$ cat src/rtl/xdma_w_datapath.sv
// xdma_w_datapath: AXI W-channel data path for the XDMA adapter. It queues write-data
//   descriptors and streams source beats onto AXI W with first/last strobes, back-to-back bursts
//   and remote-grant gating of write-data bursts. done_o pulses once per completed burst.
// Latency: a descriptor accepted in cycle N can drive w_valid_o in cycle N+2. src->W is combinational.
// Backpressure: desc_ready_o is a registered !full. w_ready_i and grant stall the source combinationally.
// Ports: clk_i/rst_i (sync, active-high); desc_* descriptor push; src_* source beats;
//   w_* AXI W master; write_req_grant_i remote grant; done_o burst done; stats_clr_i, stat_*_o counters.
// Optional feature: define XDMA_W_DP_STATS_EN to implement the saturating statistics counters.
//   Without it the stat_*_o ports read 0 and stats_clr_i is ignored.

// Small synchronous FIFO with a registered full flag. The full flag is computed from the
// count at the end of the cycle, so a pop never frees space for a push in the same cycle.
module xdma_w_dp_fifo #(
   parameter int Width = 8,
   parameter int Depth = 2
) (
   input  logic             i_clk,
   input  logic             i_rst,
   input  logic             i_push,
   input  logic [Width-1:0] i_dat,
   input  logic             i_pop,
   output logic [Width-1:0] o_dat,
   output logic             o_empty,
   output logic             o_full
);
   localparam int PtrW = (Depth > 1) ? $clog2(Depth) : 1;
   localparam int CntW = $clog2(Depth + 1);
   localparam logic [CntW-1:0] CntFull = CntW'(Depth);
   localparam logic [PtrW-1:0] PtrLast = PtrW'(Depth - 1);

   logic [Width-1:0] r_mem [Depth];
   logic [PtrW-1:0]  r_wr_ptr;
   logic [PtrW-1:0]  r_rd_ptr;
   logic [CntW-1:0]  r_count;
   logic             r_full;
   logic [CntW-1:0]  w_count_nxt;

   always_comb begin
      w_count_nxt = r_count;
      if (i_push && !i_pop) begin
         w_count_nxt = r_count + 1'b1;
      end else if (i_pop && !i_push) begin
         w_count_nxt = r_count - 1'b1;
      end
   end

   always_ff @(posedge i_clk) begin
      if (i_rst) begin
         r_wr_ptr <= '0;
         r_rd_ptr <= '0;
         r_count  <= '0;
         r_full   <= 1'b0;
      end else begin
         if (i_push) begin
            r_wr_ptr <= (r_wr_ptr == PtrLast) ? '0 : r_wr_ptr + 1'b1;
         end
         if (i_pop) begin
            r_rd_ptr <= (r_rd_ptr == PtrLast) ? '0 : r_rd_ptr + 1'b1;
         end
         r_count <= w_count_nxt;
         r_full  <= (w_count_nxt == CntFull);
      end
   end

   // Payload storage needs no reset; validity is tracked by r_count.
   always_ff @(posedge i_clk) begin
      if (i_push) begin
         r_mem[r_wr_ptr] <= i_dat;
      end
   end

   assign o_dat   = r_mem[r_rd_ptr];
   assign o_empty = (r_count == '0);
   assign o_full  = r_full;
endmodule

module xdma_w_datapath #(
   parameter int DataWidth  = 512,
   parameter int StrbWidth  = DataWidth / 8,
   parameter int BeatsWidth = 8,
   parameter int DescDepth  = 2,
   parameter int StatsWidth = 32
) (
   input  logic                  clk_i,
   input  logic                  rst_i,
   input  logic                  desc_valid_i,
   output logic                  desc_ready_o,
   input  logic [BeatsWidth-1:0] desc_num_beats_i,
   input  logic                  desc_is_write_data_i,
   input  logic [StrbWidth-1:0]  desc_first_strb_i,
   input  logic [StrbWidth-1:0]  desc_last_strb_i,
   input  logic [DataWidth-1:0]  src_data_i,
   input  logic                  src_valid_i,
   output logic                  src_ready_o,
   output logic [DataWidth-1:0]  w_data_o,
   output logic [StrbWidth-1:0]  w_strb_o,
   output logic                  w_last_o,
   output logic                  w_valid_o,
   input  logic                  w_ready_i,
   input  logic                  write_req_grant_i,
   output logic                  done_o,
   input  logic                  stats_clr_i,
   output logic [StatsWidth-1:0] stat_beats_o,
   output logic [StatsWidth-1:0] stat_stall_o,
   output logic [StatsWidth-1:0] stat_grant_wait_o
);
   typedef struct packed {
      logic [BeatsWidth-1:0] num_beats;
      logic                  is_write_data;
      logic [StrbWidth-1:0]  first_strb;
      logic [StrbWidth-1:0]  last_strb;
   } desc_t;

   typedef enum logic {
      ST_IDLE = 1'b0,
      ST_BUSY = 1'b1
   } state_t;

   state_t                r_state;
   state_t                w_state_nxt;
   desc_t                 r_desc;
   logic [BeatsWidth-1:0] r_beat_cnt;
   logic                  r_first;
   logic                  r_done;

   desc_t                 w_desc_in;
   desc_t                 w_head;
   logic                  w_fifo_empty;
   logic                  w_fifo_full;
   logic                  w_push;
   logic                  w_pop;
   logic                  w_active;
   logic                  w_gate;
   logic                  w_hs;
   logic                  w_is_last;

   assign w_desc_in = {desc_num_beats_i, desc_is_write_data_i, desc_first_strb_i, desc_last_strb_i};
   assign w_push    = desc_valid_i && !w_fifo_full;

   xdma_w_dp_fifo #(
      .Width ($bits(desc_t)),
      .Depth (DescDepth)
   ) u_desc_fifo (
      .i_clk   (clk_i),
      .i_rst   (rst_i),
      .i_push  (w_push),
      .i_dat   (w_desc_in),
      .i_pop   (w_pop),
      .o_dat   (w_head),
      .o_empty (w_fifo_empty),
      .o_full  (w_fifo_full)
   );

   assign desc_ready_o = !w_fifo_full;

   assign w_active  = (r_state == ST_BUSY);
   assign w_gate    = !r_desc.is_write_data || write_req_grant_i;
   assign w_is_last = (r_beat_cnt == '0);
   assign w_valid_o = w_active && src_valid_i && w_gate;
   assign src_ready_o = w_active && w_ready_i && w_gate;
   assign w_hs      = w_valid_o && w_ready_i;
   assign w_data_o  = w_active ? src_data_i : '0;
   assign w_last_o  = w_active && w_is_last;
   assign done_o    = r_done;

   always_comb begin
      w_strb_o = '0;
      if (w_active) begin
         if (r_desc.num_beats == '0) begin
            w_strb_o = r_desc.first_strb & r_desc.last_strb;
         end else if (r_first) begin
            w_strb_o = r_desc.first_strb;
         end else if (w_is_last) begin
            w_strb_o = r_desc.last_strb;
         end else begin
            w_strb_o = '1;
         end
      end
   end

   always_ff @(posedge clk_i) begin
      if (rst_i) begin
         r_state <= ST_IDLE;
      end else begin
         r_state <= w_state_nxt;
      end
   end

   // The last-beat handshake pops the next descriptor on the same edge so bursts abut.
   always_comb begin
      w_state_nxt = r_state;
      w_pop       = 1'b0;
      case (r_state)
         ST_IDLE: begin
            if (!w_fifo_empty) begin
               w_pop       = 1'b1;
               w_state_nxt = ST_BUSY;
            end
         end
         ST_BUSY: begin
            if (w_hs && w_is_last) begin
               if (!w_fifo_empty) begin
                  w_pop = 1'b1;
               end else begin
                  w_state_nxt = ST_IDLE;
               end
            end
         end
         default: w_state_nxt = ST_IDLE;
      endcase
   end

   always_ff @(posedge clk_i) begin
      if (rst_i) begin
         r_desc     <= '0;
         r_beat_cnt <= '0;
         r_first    <= 1'b0;
         r_done     <= 1'b0;
      end else begin
         r_done <= w_hs && w_is_last;
         if (w_pop) begin
            r_desc     <= w_head;
            r_beat_cnt <= w_head.num_beats;
            r_first    <= 1'b1;
         end else if (w_hs) begin
            r_first <= 1'b0;
            // Holding at zero keeps the counter from wrapping after the final beat.
            if (!w_is_last) begin
               r_beat_cnt <= r_beat_cnt - 1'b1;
            end
         end
      end
   end

`ifdef XDMA_W_DP_STATS_EN
   logic [StatsWidth-1:0] r_stat_beats;
   logic [StatsWidth-1:0] r_stat_stall;
   logic [StatsWidth-1:0] r_stat_grant_wait;
   logic                  w_inc_stall;
   logic                  w_inc_grant_wait;

   assign w_inc_stall      = w_valid_o && !w_ready_i;
   assign w_inc_grant_wait = w_active && r_desc.is_write_data && src_valid_i && !write_req_grant_i;

   // Counters saturate at all ones; a clear wins over a same-cycle increment.
   always_ff @(posedge clk_i) begin
      if (rst_i || stats_clr_i) begin
         r_stat_beats      <= '0;
         r_stat_stall      <= '0;
         r_stat_grant_wait <= '0;
      end else begin
         if (w_hs && !(&r_stat_beats)) begin
            r_stat_beats <= r_stat_beats + 1'b1;
         end
         if (w_inc_stall && !(&r_stat_stall)) begin
            r_stat_stall <= r_stat_stall + 1'b1;
         end
         if (w_inc_grant_wait && !(&r_stat_grant_wait)) begin
            r_stat_grant_wait <= r_stat_grant_wait + 1'b1;
         end
      end
   end

   assign stat_beats_o      = r_stat_beats;
   assign stat_stall_o      = r_stat_stall;
   assign stat_grant_wait_o = r_stat_grant_wait;
`else
   logic w_unused_stats_clr;
   assign w_unused_stats_clr = stats_clr_i;
   assign stat_beats_o       = '0;
   assign stat_stall_o       = '0;
   assign stat_grant_wait_o  = '0;
`endif
endmodule

$ cat config.mk
export PLATFORM = asap7
export DESIGN_NAME = xdma_w_datapath
export DESIGN_NICKNAME = d
export VERILOG_FILES = /design/src/rtl/xdma_w_datapath.sv
export SDC_FILE = /design/constraint.sdc
export NUM_CORES = 1
export LEC_CHECK = 0
export BUFFER_PORTS_ARGS = -buffer_cell BUFx4_ASAP7_75t_R
export CAP_MARGIN = 15
export CORE_AREA = 1.2 1.2 44.9 45.1
export CORNER = BC
export DETAILED_ROUTE_END_ITERATION = 6
export DIE_AREA = 0 0 46.1 46.3
export GPL_ROUTABILITY_DRIVEN = 0
export PLACE_DENSITY_LB_ADDON = 0.08
export SYNTH_ARGS = -nofsm -noshare
export SYNTH_HDL_FRONTEND = slang
export SYNTH_SLANG_ARGS = --single-unit
$ cat constraint.sdc
# times in ps, capacitances in fF
create_clock -name clk_i -period 255 [get_ports clk_i]
set_input_delay 12.75 -clock clk_i [delete_from_list [all_inputs] [get_ports clk_i]]
set_output_delay 12.75 -clock clk_i [all_outputs]
set_load 1 [all_outputs]
==> results of run 1 <==
-- per-layer routing --
metal	up-vias	global-route usage [%]	part of all wire, %
M6	0	2.209	1.5
M5	64	9.151	11
M4	959	13.25	18
M2	18490	28.42	36
M1	11710	-	-
M7	-	0	0
M3	2644	20.19	33
-- power by group --
part	leakage (nW)	switching (mW)	internal [mW]	total, mW
Clock	14.1	0.990	1.59	2.58
Combinational	305	4.64	5.88	10.5
Sequential	67.7	0.791	4.47	5.26
Total	387	6.42	11.9	18.4
-- final cells by class --
type                       count  area [µm²]  area share [%]
sequential                   428       124.8           22.91
clock buffer                  39       13.52           2.480
tap                          406       11.84           2.172
multi-input combinational   1626       173.5           31.83
tie                           96       4.199          0.7704
timing repair buffer        2079       213.1           39.09
clock inverter                 4      0.5978          0.1097
timing repair inverter         1      0.1458         0.02675
inverter                      71       3.368          0.6179
-- through the flow --
step / worst slack [ps] / instances
global route: -54.65 / 4750
detailed placement: 15.62 / 3945
finish: -41.97 / 4750
CTS: -35.73 / 4685
global placement: 16.13 / 3945
floorplan: 37.05 / 2537
-- worst max-delay path, stage by stage, from the launching register on --
cell and delay, ps:
DFFHQNx1 42, AND4x1 24, AND5x1 31, OR2x6 21, BUFx12f 14, AO221x1 35, INVx1 9, BUFx4f 14
-- worst paths after layout --
check / to / slack (ps) / depth (start not counted)
setup / recovery: w_strb_o[32] / -42 / 7
hold / removal: u_desc_fifo.r_mem[1][83] / 5 / 5
setup reg to reg: r_desc[106] / 3 / 8
hold reg to reg: r_desc[104] / 39 / 1
-- flip-flops by register name (all words and copies together) (netlist names), named ones only --
name and count:
r_beat_cnt 8, done_o 1, r_first 1, r_state 1
u_desc_fifo.o_full 1, u_desc_fifo.r_rd_ptr 1, r_desc 137, u_desc_fifo.r_mem 274
u_desc_fifo.r_count 2, u_desc_fifo.r_wr_ptr 1
-- logic make-up (layout without fill, tap and decap cells) --
group | after synthesis | in the layout | share of synthesized area, %
flip-flops | 428 | 428 | 39.69
buffers and inverters | 387 | 2194 | 8.489
AND/OR/NAND/NOR | 985 | 985 | 27.61
other | 1 | 96 | 0.01391
AO/OA/AOI/OAI | 636 | 636 | 23.95
XOR/XNOR | 5 | 5 | 0.2550
-- repair_timing --
item	in CTS	in global routing
endpoints found under the setup margin	565	435
resized for setup	164	677
hold buffers	667	1
pin swaps	43	145
setup buffers	26	30
cloned	7	37
endpoints found under the hold margin	306	1
-- synth_stat cells (6+ instances only) --
master	count	area, µm²
AND2x2	525	45.93
AND3x1	8	0.6998
AND4x1	6	0.6124
AO21x1	285	24.93
AO221x1	64	9.331
AOI211x1	129	22.57
AOI21x1	12	1.400
BUFx2	306	22.31
BUFx6f	7	1.021
DFFHQNx1	428	124.8
INVx1	71	3.106
NOR2x1	279	24.41
OA211x2	132	15.40
OR2x2	139	12.16
OR3x1	13	1.137
==> results.md, run 1 <==
- Worst vdd ir: roughly 13000 µV
- Die width: 46.10 µm
- PwrDens: ~34000 nW/µm²
- Post-synthesis register bit count: 428
- Slew @ Worst Pin: 209.4 ps
- Die H: between 40 and 50 µm
- H-tree levels: 1
- Skew final: 10.53 ps
- Setup TNS: -2492 ps
- Worst Hold Class: in -> reg
- Pins Over Slew Limit: 0
- Synth Cell Area: 314.5 µm²
- Most common cell after layout, fill and taps aside: BUFx4
- Pwr Total: 18.35 mW
- Hold_ws: 4.601 ps
- Min setup slack post-route: -41.97 ps
- RSZ-0062 raised after global routing: true
- GRT overflow: 0
- Largest net degree at the start of global routing: 66
- Layout fillers: 9239
- Root Driver: BUFx16f
- Vias in the first global route: between 20000 and 30000
- Final period util: 116.5%
- Die Footprint: approximately 2100 µm²
- Max_cap viols: 0
- Overall Global Routing Usage: 14.23%
- Post-DP HPWL: 22690 µm
- Layout Area Growth over Synthesis: 73.32%
- Core Area: 1908 µm²
- Routed length per instance: 5.677 µm
- I/O Pins: 1333
- Layout cell share with drive strength beyond 1: 68.05%
- Diode count: 0
- Dpl cell area: between 400 and 500 µm²
- Syn Inst Count: about 2400
- Startpoint Class: flip-flop
- Clk buf depth: 3
- M2 WL: 9692 µm
- Leakage: 386.6 nW
- WL M3: 8959 µm
- Yosys cell types: 31
- Nets: 4983
- DRC Markers: 0
- HP Start: desc_first_strb_i[19]
- Drt pass-1 iters: 4
- DR vias: 33870
- Mean post-synth cell area: 0.1288 µm²
- IO buf count: 1235
- Final design area excluding fillers: 545.0 µm²
- Sequential fraction of the synthesis area: 39.69%
- Data required, critical path: around 240 ps
- Ys Warns: 1
- Via density: 7.129
- First-pass GRT wire length: 32160 µm
- Routed Antenna Nets: 0
- Commonest cells after routing, fill and taps aside: BUFx4 (991), BUFx2 (669), DFFHQNx1 (426), AND2x2 (351), AO21x1 (284)
- Worst skew pair latency: 71 ps
- Post-layout util: roughly 29%
- Failing checks: negative setup slack
- M4 wire len: 4945 µm
- Ys flop type: DFFHQNx1
- Status: finished with violations
- Crit. End Element: output port
- WL final: 26970 µm
- Total CTS buffers: 24
- CTS tree: done
- Post-synthesis async set-or-reset flop share: 0%
- Critical path data arrival time: 284 ps
- Clk slew on worst S/H paths: about 21 ps
- Clock sink total: 428
- Worst Setup SP: r_desc[134]
- Min Clock Period, post-route: 297.0 ps
- Setup violators final: around 190
- Final Hold Vio Count: 0
- Initial Util: 16.48%
- F_max: between 3 and 4 GHz
- Iteration-0 DRC Markers: 490
- Critical R2R Launch: r_beat_cnt[6]
- Row count: between 150 and 200
- Slew HR: 34.55%
- Setup Crit Path Kind: reg -> out
- Worst-path maximum fanout: 32
Power figures use the tool's default switching activity.
==> run 2: changes to the inputs <==
--- a/config.mk
+++ b/config.mk
@@ -7,12 +7,14 @@
 export LEC_CHECK = 0
 export BUFFER_PORTS_ARGS = -buffer_cell BUFx4_ASAP7_75t_R
 export CAP_MARGIN = 15
-export CORE_AREA = 1.2 1.2 44.9 45.1
+export CORE_AREA = 1.2 1.2 44.4 44.6
 export CORNER = BC
 export DETAILED_ROUTE_END_ITERATION = 6
-export DIE_AREA = 0 0 46.1 46.3
+export DIE_AREA = 0 0 45.6 45.8
 export GPL_ROUTABILITY_DRIVEN = 0
 export PLACE_DENSITY_LB_ADDON = 0.08
 export SYNTH_ARGS = -nofsm -noshare
 export SYNTH_HDL_FRONTEND = slang
+export SYNTH_HIERARCHICAL = 1
+export SYNTH_MINIMUM_KEEP_SIZE = 0
 export SYNTH_SLANG_ARGS = --single-unit
==> run 2 against run 1 <==
The flow still finishes with violations (negative setup slack). Worst setup slack better by 0.89 ps. Non-clock buffer count up 83. Cell count up 7.5%. Critical path type unchanged. Highest routed layer is now M7.
==> results.md, run 2 <==
- Status: finished with violations (unchanged)
- Failing checks: negative setup slack (unchanged)
- Stages on worst setup path: 9 (was 7)
- Clk buf depth: 3 (unchanged)
- Data required, critical path: 242 ps (about the same)
- Dpl cell area: 451.9 µm² (was 442.3 µm²)
- CP cell instances: BUFx3, AND4x1, AND2x2, AO21x2, BUFx3, BUFx12f, AO221x1, INVx1, BUFx4 (was AND4x1, AND5x1, OR2x6, BUFx12f, AO221x1, INVx1, BUFx4f)
- Mean post-synth cell area: 0.1205 µm² (was 0.1288 µm²)
- Setup violators final: 196 (was 189)
- Final design area excluding fillers: 549.2 µm² (was 545.0 µm²)
- Layout Area Growth over Synthesis: 68.11% (was 73.32%)
- Switching pwr: 6.825 mW (was 6.421 mW)
- Setup Crit Path Kind: reg -> out (unchanged)
- H-tree levels: 1 (unchanged)
- Post-DP HPWL: 21480 µm (was 22690 µm)
- Area contributors post-synth: DFFHQNx1 (38%), AND2x2 (14%), NOR2x1 (7.4%) (was DFFHQNx1 (40%), AND2x2 (15%), AO21x1 (7.9%))
- Most frequent cell after synthesis: AND2x2 (unchanged)
- First-pass GRT wire length: 30780 µm (was 32160 µm)
- Post-synth top area share: 38.20% (was 39.69%)
- Max_cap viols: 0 (unchanged)
- Largest regs: u_desc_fifo/r_mem x274, r_desc x137, r_beat_cnt x8 (was u_desc_fifo.r_mem x274, r_desc x137, r_beat_cnt x8)
- CTS tree: done (unchanged)
- Worst reg2reg path depth: 8 (unchanged)
- Worst flop-to-flop path endpoint: r_desc[90] (was r_desc[106])
- Most common cell after layout, fill and taps aside: BUFx4 (unchanged)
- Layout cell share with drive strength beyond 1: 65.23% (was 68.05%)
- Pint: 12.81 mW (was 11.93 mW)
- I/O Pins: 1333 (unchanged)
- Nets: 5341 (was 4983)
- PwrDens: 35740 nW/µm² (was 33670 nW/µm²)
- Total CTS buffers: 26 (was 24)
- Layout fillers: 9278 (was 9239)
- Clock power share: 13.4% (was 14.0%)
- Final period util: 116.1% (was 116.5%)
- Overall Global Routing Usage: 13.65% (was 14.23%)
- Ys Warns: 33 (was 1)
- Critical path data arrival time: 283 ps (was 284 ps)
- Syn Inst Count: 2712 (was 2442)
- Row count: 160 (was 162)
- RSZ-0062 raised after global routing: true (unchanged)
- Worst Path Buf+Inv: 5 (was 3)
- Final Hold Vio Count: 0 (unchanged)
- DRC Markers: 0 (unchanged)
- Logic pwr share: 60.3% (was 57.3%)
- Worst Hold Class: in -> reg (unchanged)
- Root Driver: BUFx16f (unchanged)
- Minimum setup slack among reg-to-reg paths: -11 ps (was 3 ps)
- Sequential fraction of the synthesis area: 38.20% (was 39.69%)
- GRT overflow: 0 (unchanged)
- Largest net degree at the start of global routing: 70 (was 66)
- Die width: 45.60 µm (was 46.10 µm)
- Slew HR: 49.75% (was 34.55%)
- Skew final: 11.23 ps (was 10.53 ps)
- Critical-path top delay cell: DFFHQNx1 (unchanged)
- Seq pwr share: 26.3% (was 28.7%)
- Register name with the most flops: u_desc_fifo/r_mem (was u_desc_fifo.r_mem)
- Synth Cell Area: 326.7 µm² (was 314.5 µm²)
- Post-synthesis register bit count: 428 (unchanged)
- Max stage delay on crit path: 40 ps (was 42 ps)
- Max reg flops: 274 (unchanged)
- Pwr Total: 19.63 mW (was 18.35 mW)
- Switch share: 34.77% (was 34.98%)
- Slew @ Worst Pin: 160.8 ps (was 209.4 ps)
- Min Clock Period, post-route: 296.1 ps (was 297.0 ps)
- Post-synthesis async set-or-reset flop share: 0% (unchanged)
- Family with the most delay on the worst path: buffers and inverters (was simple AND/OR/NAND/NOR gates)
- Iteration-0 DRC Markers: 461 (was 490)
- Via density: 6.720 (was 7.129)
- Worst vdd ir: 11320 µV (was 12510 µV)
- Drt pass-1 iters: 5 (was 4)
- F_max: 3.377 GHz (was 3.367 GHz)
- Min setup slack post-route: -41.08 ps (was -41.97 ps)
- Initial Util: 17.53% (was 16.48%)
- Routed Antenna Nets: 0 (unchanged)
- Commonest cells after routing, fill and taps aside: BUFx4 (1114), BUFx2 (738), DFFHQNx1 (426), AND2x2 (424), NOR2x1 (277) (was BUFx4 (991), BUFx2 (669), DFFHQNx1 (426), AND2x2 (351), AO21x1 (284))
- Worst skew pair latency: 73 ps (was 71 ps)
- Vias in the first global route: 30490 (was 29770)
- Area leader, netlist: DFFHQNx1 (unchanged)
- Diode count: 0 (unchanged)
- IO buf count: 1235 (unchanged)
- Yosys cell types: 31 (unchanged)
- Die Footprint: 2088 µm² (was 2134 µm²)
- Leakage: 381.1 nW (was 386.6 nW)
- Worst-path maximum fanout: 13 (was 32)
- Startpoint Class: flip-flop (unchanged)
- Core Area: 1864 µm² (was 1908 µm²)
- Worst path most repeated cell: BUFx3
- Pre-CTS WS: 12.87 ps (was 15.62 ps)
- DR vias: 34300 (was 33870)
- Crit. End Element: output port (unchanged)
- Worst Setup EP: w_strb_o[26] (was w_strb_o[32])
- Clk slew on worst S/H paths: 15 ps (was 21 ps)
- WL final: 25520 µm (was 26970 µm)
- Routed length per instance: 4.999 µm (was 5.677 µm)
- Synth top cells by count: AND2x2 (524), DFFHQNx1 (428), NOR2x1 (277), NAND2x1 (276), BUFx2 (251) (was AND2x2 (525), DFFHQNx1 (428), BUFx2 (306), AO21x1 (285), NOR2x1 (279))
- Critical R2R Launch: r_beat_cnt[2] (was r_beat_cnt[6])
- Clock sink total: 428 (unchanged)
- Pins Over Slew Limit: 0 (unchanged)
- Ys flop type: DFFHQNx1 (unchanged)
- Die H: 45.80 µm (was 46.30 µm)
- Worst Setup SP: r_beat_cnt[4] (was r_desc[134])
[run 2: cell types whose count changed after synthesis, sizes merged, moves of 5 or more]
cell,previous run,this run
AO21,285,279
AOI21,12,5
AOI211,129,0
INV,71,218
NAND2,5,276
OA21,5,143
OA211,132,137
OR2,139,2
OR3,13,6
[run 2: kinds of logic after synthesis]
kind of cell	after synthesis	synth area share [%]
AND/OR/NAND/NOR	1113	29.94
other	1	0.01339
AO/OA/AOI/OAI	633	20.21
buffers and inverters	530	11.30
flip-flops	428	38.20
XOR/XNOR	7	0.3436
[run 2: routing by layer]
| metal | part of all wire, % | routed length (µm) | global-route usage (%) |
|---|---|---|---|
| M2 | 37 | 9348 | 27.46 |
| M3 | 29 | 7306 | 16.22 |
| M4 | 23 | 5780 | 16.90 |
| M5 | 12 | 2959 | 9.353 |
| M6 | 0.47 | 121 | 0.6061 |
| M7 | 0.0039 | 1 | 0 |
[run 2: power groups by stage]
stage               Sequential (mW)  Clock (mW)  Combinational (mW)
global route                   5.22        2.74                12.4
finish                         5.16        2.63                11.8
CTS                            5.17        2.67                10.7
detailed placement             5.24           0                9.58
floorplan                      5.17           0                6.21
global placement               5.26           0                9.58
[run 2: how the worst min path moves through the flow]
stage                                      from                        end  slack [ps]  cells past startpoint
after floorplan                           rst_i              r_beat_cnt[5]           7                      1
after global placement                    rst_i                r_desc[134]          30                      2
after detailed placement                  rst_i                r_desc[134]          30                      2
after CTS                 desc_first_strb_i[52]  u_desc_fifo/r_mem[1][116]         0.2                      6
after global routing      desc_first_strb_i[61]  u_desc_fifo/r_mem[1][125]        0.08                      5
final                     desc_first_strb_i[61]  u_desc_fifo/r_mem[1][125]           7                      5
[run 2: final cells by class]
class,count,area (µm²),area share [%]
clock inverter,5,0.9477,0.1726
tap,401,11.69,2.129
timing repair buffer,2162,213.0,38.78
tie,96,4.199,0.7645
sequential,428,124.8,22.73
clock buffer,41,13.66,2.487
multi-input combinational,1753,171.1,31.15
inverter,218,9.783,1.781
[run 2: worst min-delay path, stage by stage]
cell,delay [ps]
BUFx2,11
BUFx2,13
BUFx4,17
BUFx2,13
AO21x1,15
[run 2: metrics by stage]
stage | instances | hold WS (ps) | utilization [%] | TNS, ps
3_5_place_dp | 4225 | 30.09 | 24.24 | 0
4_1_cts | 5023 | 0.1873 | 28.20 | -2761
2_1_floorplan | 2807 | 7.484 | - | 0
5_1_grt | 5104 | 0.08354 | 29.47 | -8264
6_report | 5104 | 6.654 | 29.47 | -2768
3_3_place_gp | 4225 | 30.12 | 24.24 | 0
[run 2: timing repair]
item                                   4_1_cts  5_1_grt
gates cloned                                 7       43
hold buffers                               733        0
pin swaps                                   66       69
setup buffers                               13       39
setup endpoints to repair                  508      550
resized for setup                          112      364
endpoints found under the hold margin      286        0
==> run 3: changes to the inputs <==
--- a/config.mk
+++ b/config.mk
@@ -7,14 +7,13 @@
 export LEC_CHECK = 0
 export BUFFER_PORTS_ARGS = -buffer_cell BUFx4_ASAP7_75t_R
 export CAP_MARGIN = 15
-export CORE_AREA = 1.2 1.2 44.4 44.6
+export CORE_AREA = 1.2 1.2 44.9 45.1
 export CORNER = BC
 export DETAILED_ROUTE_END_ITERATION = 6
-export DIE_AREA = 0 0 45.6 45.8
+export DIE_AREA = 0 0 46.1 46.3
 export GPL_ROUTABILITY_DRIVEN = 0
 export PLACE_DENSITY_LB_ADDON = 0.08
 export SYNTH_ARGS = -nofsm -noshare
 export SYNTH_HDL_FRONTEND = slang
-export SYNTH_HIERARCHICAL = 1
-export SYNTH_MINIMUM_KEEP_SIZE = 0
 export SYNTH_SLANG_ARGS = --single-unit
+export TNS_END_PERCENT = 20
==> run 3 against run 2 <==
The run still ends with negative setup slack unresolved. Register-to-register slack better by 17 ps. Via count is 2.7% lower. Combinational power is 20% lower. Hold slack worse by 2.1 ps. Routed wire length is 4.5% higher. Count of clock-buffer cells in the layout is 2 lower. Sequential share of layout area is 1.5 points higher. Critical path type unchanged.
==> results.md, run 3 (synthesis gave the netlist of run 1 again) <==
- M4 wire len: 5083 µm (was 5780 µm)
- Clk buf depth: 3 (unchanged)
- Startpoint Class: flip-flop (unchanged)
- Setup Crit Path Kind: reg -> out (unchanged)
- Clk slew on worst S/H paths: 21 ps (was 15 ps)
- Critical R2R Launch: r_beat_cnt[6] (was r_beat_cnt[2])
- H-tree levels: 1 (unchanged)
- Vias in the first global route: 29700 (was 30490)
- HP Start: desc_first_strb_i[19] (was desc_first_strb_i[61])
- GRT overflow: 0 (unchanged)
- Worst-path maximum fanout: 32 (was 13)
- DRC Markers: 0 (unchanged)
- Worst vdd ir: 12520 µV (was 11320 µV)
- M2 WL: 9689 µm (was 9348 µm)
- Die Footprint: 2134 µm² (was 2088 µm²)
- Total CTS buffers: 24 (was 26)
- DR vias: 33370 (was 34300)
- Status: finished with violations (unchanged)
- PwrDens: 33630 nW/µm² (was 35740 nW/µm²)
- Slew @ Worst Pin: 208.2 ps (was 160.8 ps)
- Diode count: 0 (unchanged)
- Worst Hold Class: in -> reg (unchanged)
- Routed Antenna Nets: 0 (unchanged)
- CTS tree: done (unchanged)
- Nets: 4923 (was 5341)
- Die width: 46.10 µm (was 45.60 µm)
- First-pass GRT wire length: 32140 µm (was 30780 µm)
- Most common cell after layout, fill and taps aside: BUFx4 (unchanged)
- Seq. cell area: 124.8 µm² (unchanged)
- Initial Util: 16.48% (was 17.53%)
- Pwr Total: 17.32 mW (was 19.63 mW)
- Setup violators final: 91 (was 196)
- Via density: 7.114 (was 6.720)
- Min setup slack post-route: -46.58 ps (was -41.08 ps)
- Failing checks: negative setup slack (unchanged)
- Hold path depth: 5 (unchanged)
- Final Hold Vio Count: 0 (unchanged)
- Drt pass-1 iters: 4 (was 5)
- Skew final: 10.74 ps (was 11.23 ps)
- Commonest cells after routing, fill and taps aside: BUFx4 (1148), BUFx2 (669), AND2x2 (516), DFFHQNx1 (426), AO21x1 (284) (was BUFx4 (1114), BUFx2 (738), DFFHQNx1 (426), AND2x2 (424), NOR2x1 (277))
- I/O Pins: 1333 (unchanged)
- WL M3: 8890 µm (was 7306 µm)
- Final period util: 118.3% (was 116.1%)
- Post-layout util: 26.98% (was 29.47%)
- Slew HR: 34.94% (was 49.75%)
- Register name with the most flops: u_desc_fifo.r_mem (was u_desc_fifo/r_mem)
- RSZ-0062 raised after global routing: true (unchanged)
- Max stage delay on crit path: 42 ps (was 40 ps)
- Pins Over Slew Limit: 0 (unchanged)
- Multi-input logic area: 164.0 µm² (was 171.1 µm²)
- F_max: 3.316 GHz (was 3.377 GHz)
- Clock sink total: 428 (unchanged)
- Layout Area Growth over Synthesis: 63.75% (was 68.11%)
- Root Driver: BUFx16f (unchanged)
- WL final: 26660 µm (was 25520 µm)
- Largest regs: u_desc_fifo.r_mem x274, r_desc x137, r_beat_cnt x8 (was u_desc_fifo/r_mem x274, r_desc x137, r_beat_cnt x8)
- Leakage: 345.7 nW (was 381.1 nW)
- Critical path data arrival time: 289 ps (was 283 ps)
- Crit. End Element: output port (unchanged)
- Overall Global Routing Usage: 14.21% (was 13.65%)
- Largest net degree at the start of global routing: 66 (was 70)
- Max reg flops: 274 (unchanged)
- IO buf count: 1235 (unchanged)
- Layout fillers: 9245 (was 9278)
- Routed length per instance: 5.683 µm (was 4.999 µm)
- Worst reg2reg path depth: 8 (unchanged)
- Data required, critical path: 242 ps (about the same)
- Layout cell share with drive strength beyond 1: 67.62% (was 65.23%)
- Post-DP HPWL: 22690 µm (was 21480 µm)
- Critical-path top delay cell: DFFHQNx1 (unchanged)
- Max_cap viols: 0 (unchanged)
- Worst skew pair latency: 71 ps (was 73 ps)
- Row count: 162 (was 160)
- Iteration-0 DRC Markers: 546 (was 461)
- Die H: 46.30 µm (was 45.80 µm)
- Core Area: 1908 µm² (was 1864 µm²)
- Worst Setup SP: r_desc[134] (was r_beat_cnt[4])
- Min Clock Period, post-route: 301.6 ps (was 296.1 ps)
- CP cell instances: AND4x1, AND5x1, OR2x6, BUFx12f, AO221x1, INVx1, BUFx4f (was BUFx3, AND4x1, AND2x2, AO21x2, BUFx3, BUFx12f, AO221x1, INVx1, BUFx4)
run 3: final timing paths:
kind | slack (ps) | endpoint
max | -47 | w_strb_o[32]
min | 5 | u_desc_fifo.r_mem[1][83]
max reg2reg | 6 | r_desc[116]
min reg2reg | 39 | r_desc[104]
run 3: metrics by stage:
step                area [µm²]  hold WS [ps]  cells  setup WS (ps)  setup TNS [ps]
floorplan                318.6         16.33   2537          37.05               0
global placement         442.3         34.52   3945          16.13               0
detailed placement       442.3         34.62   3945          15.62               0
CTS                      511.0       0.06639   4680         -35.73           -2811
global route             514.9        0.5516   4690         -54.65           -4033
finish                   514.9         4.589   4690         -46.58           -2212
run 3: layer usage:
metal	track usage (%)	vias up	part of all wire [%]
M7	0	-	0.0038
M4	14.01	941	19
M6	0.5885	18	0.45
M1	-	11590	-
M5	8.914	44	11
M2	28.57	18110	36
M3	20.34	2665	33
run 3: what timing repair did:
action | in CTS | in global routing
setup endpoints to repair | 565 | 471
pin swaps | 38 | 13
setup buffers | 20 | 5
gates resized for setup | 148 | 75
gates cloned | 5 | 5
hold endpoints to repair | 306 | 1
hold buffers | 667 | 1
run 3: power by group:
part	internal (mW)	switching, mW
Sequential	4.47	0.794
Combinational	5.13	4.35
Clock	1.59	0.988
Total	11.2	6.13
run 3: critical path, delay by kind of cell, from the launching register on:
kind | cells | cell delay [ps]
AOI/OAI and AO/OA | 1 | 37
buffers and inverters | 3 | 37
DFF | 1 | 42
and+or+nand+nor | 3 | 76
run 3: layout make-up:
class                   instances  area share [%]
clock buffers                  39           2.625
multi-input cells            1626           31.84
repair inverters                1         0.02831
well taps                     406           2.299
tie cells                      96          0.8155
flip-flops and latches        428           24.25
clock inverters                 4          0.1161
repair buffers               2019           37.38
inverters                      71          0.6484
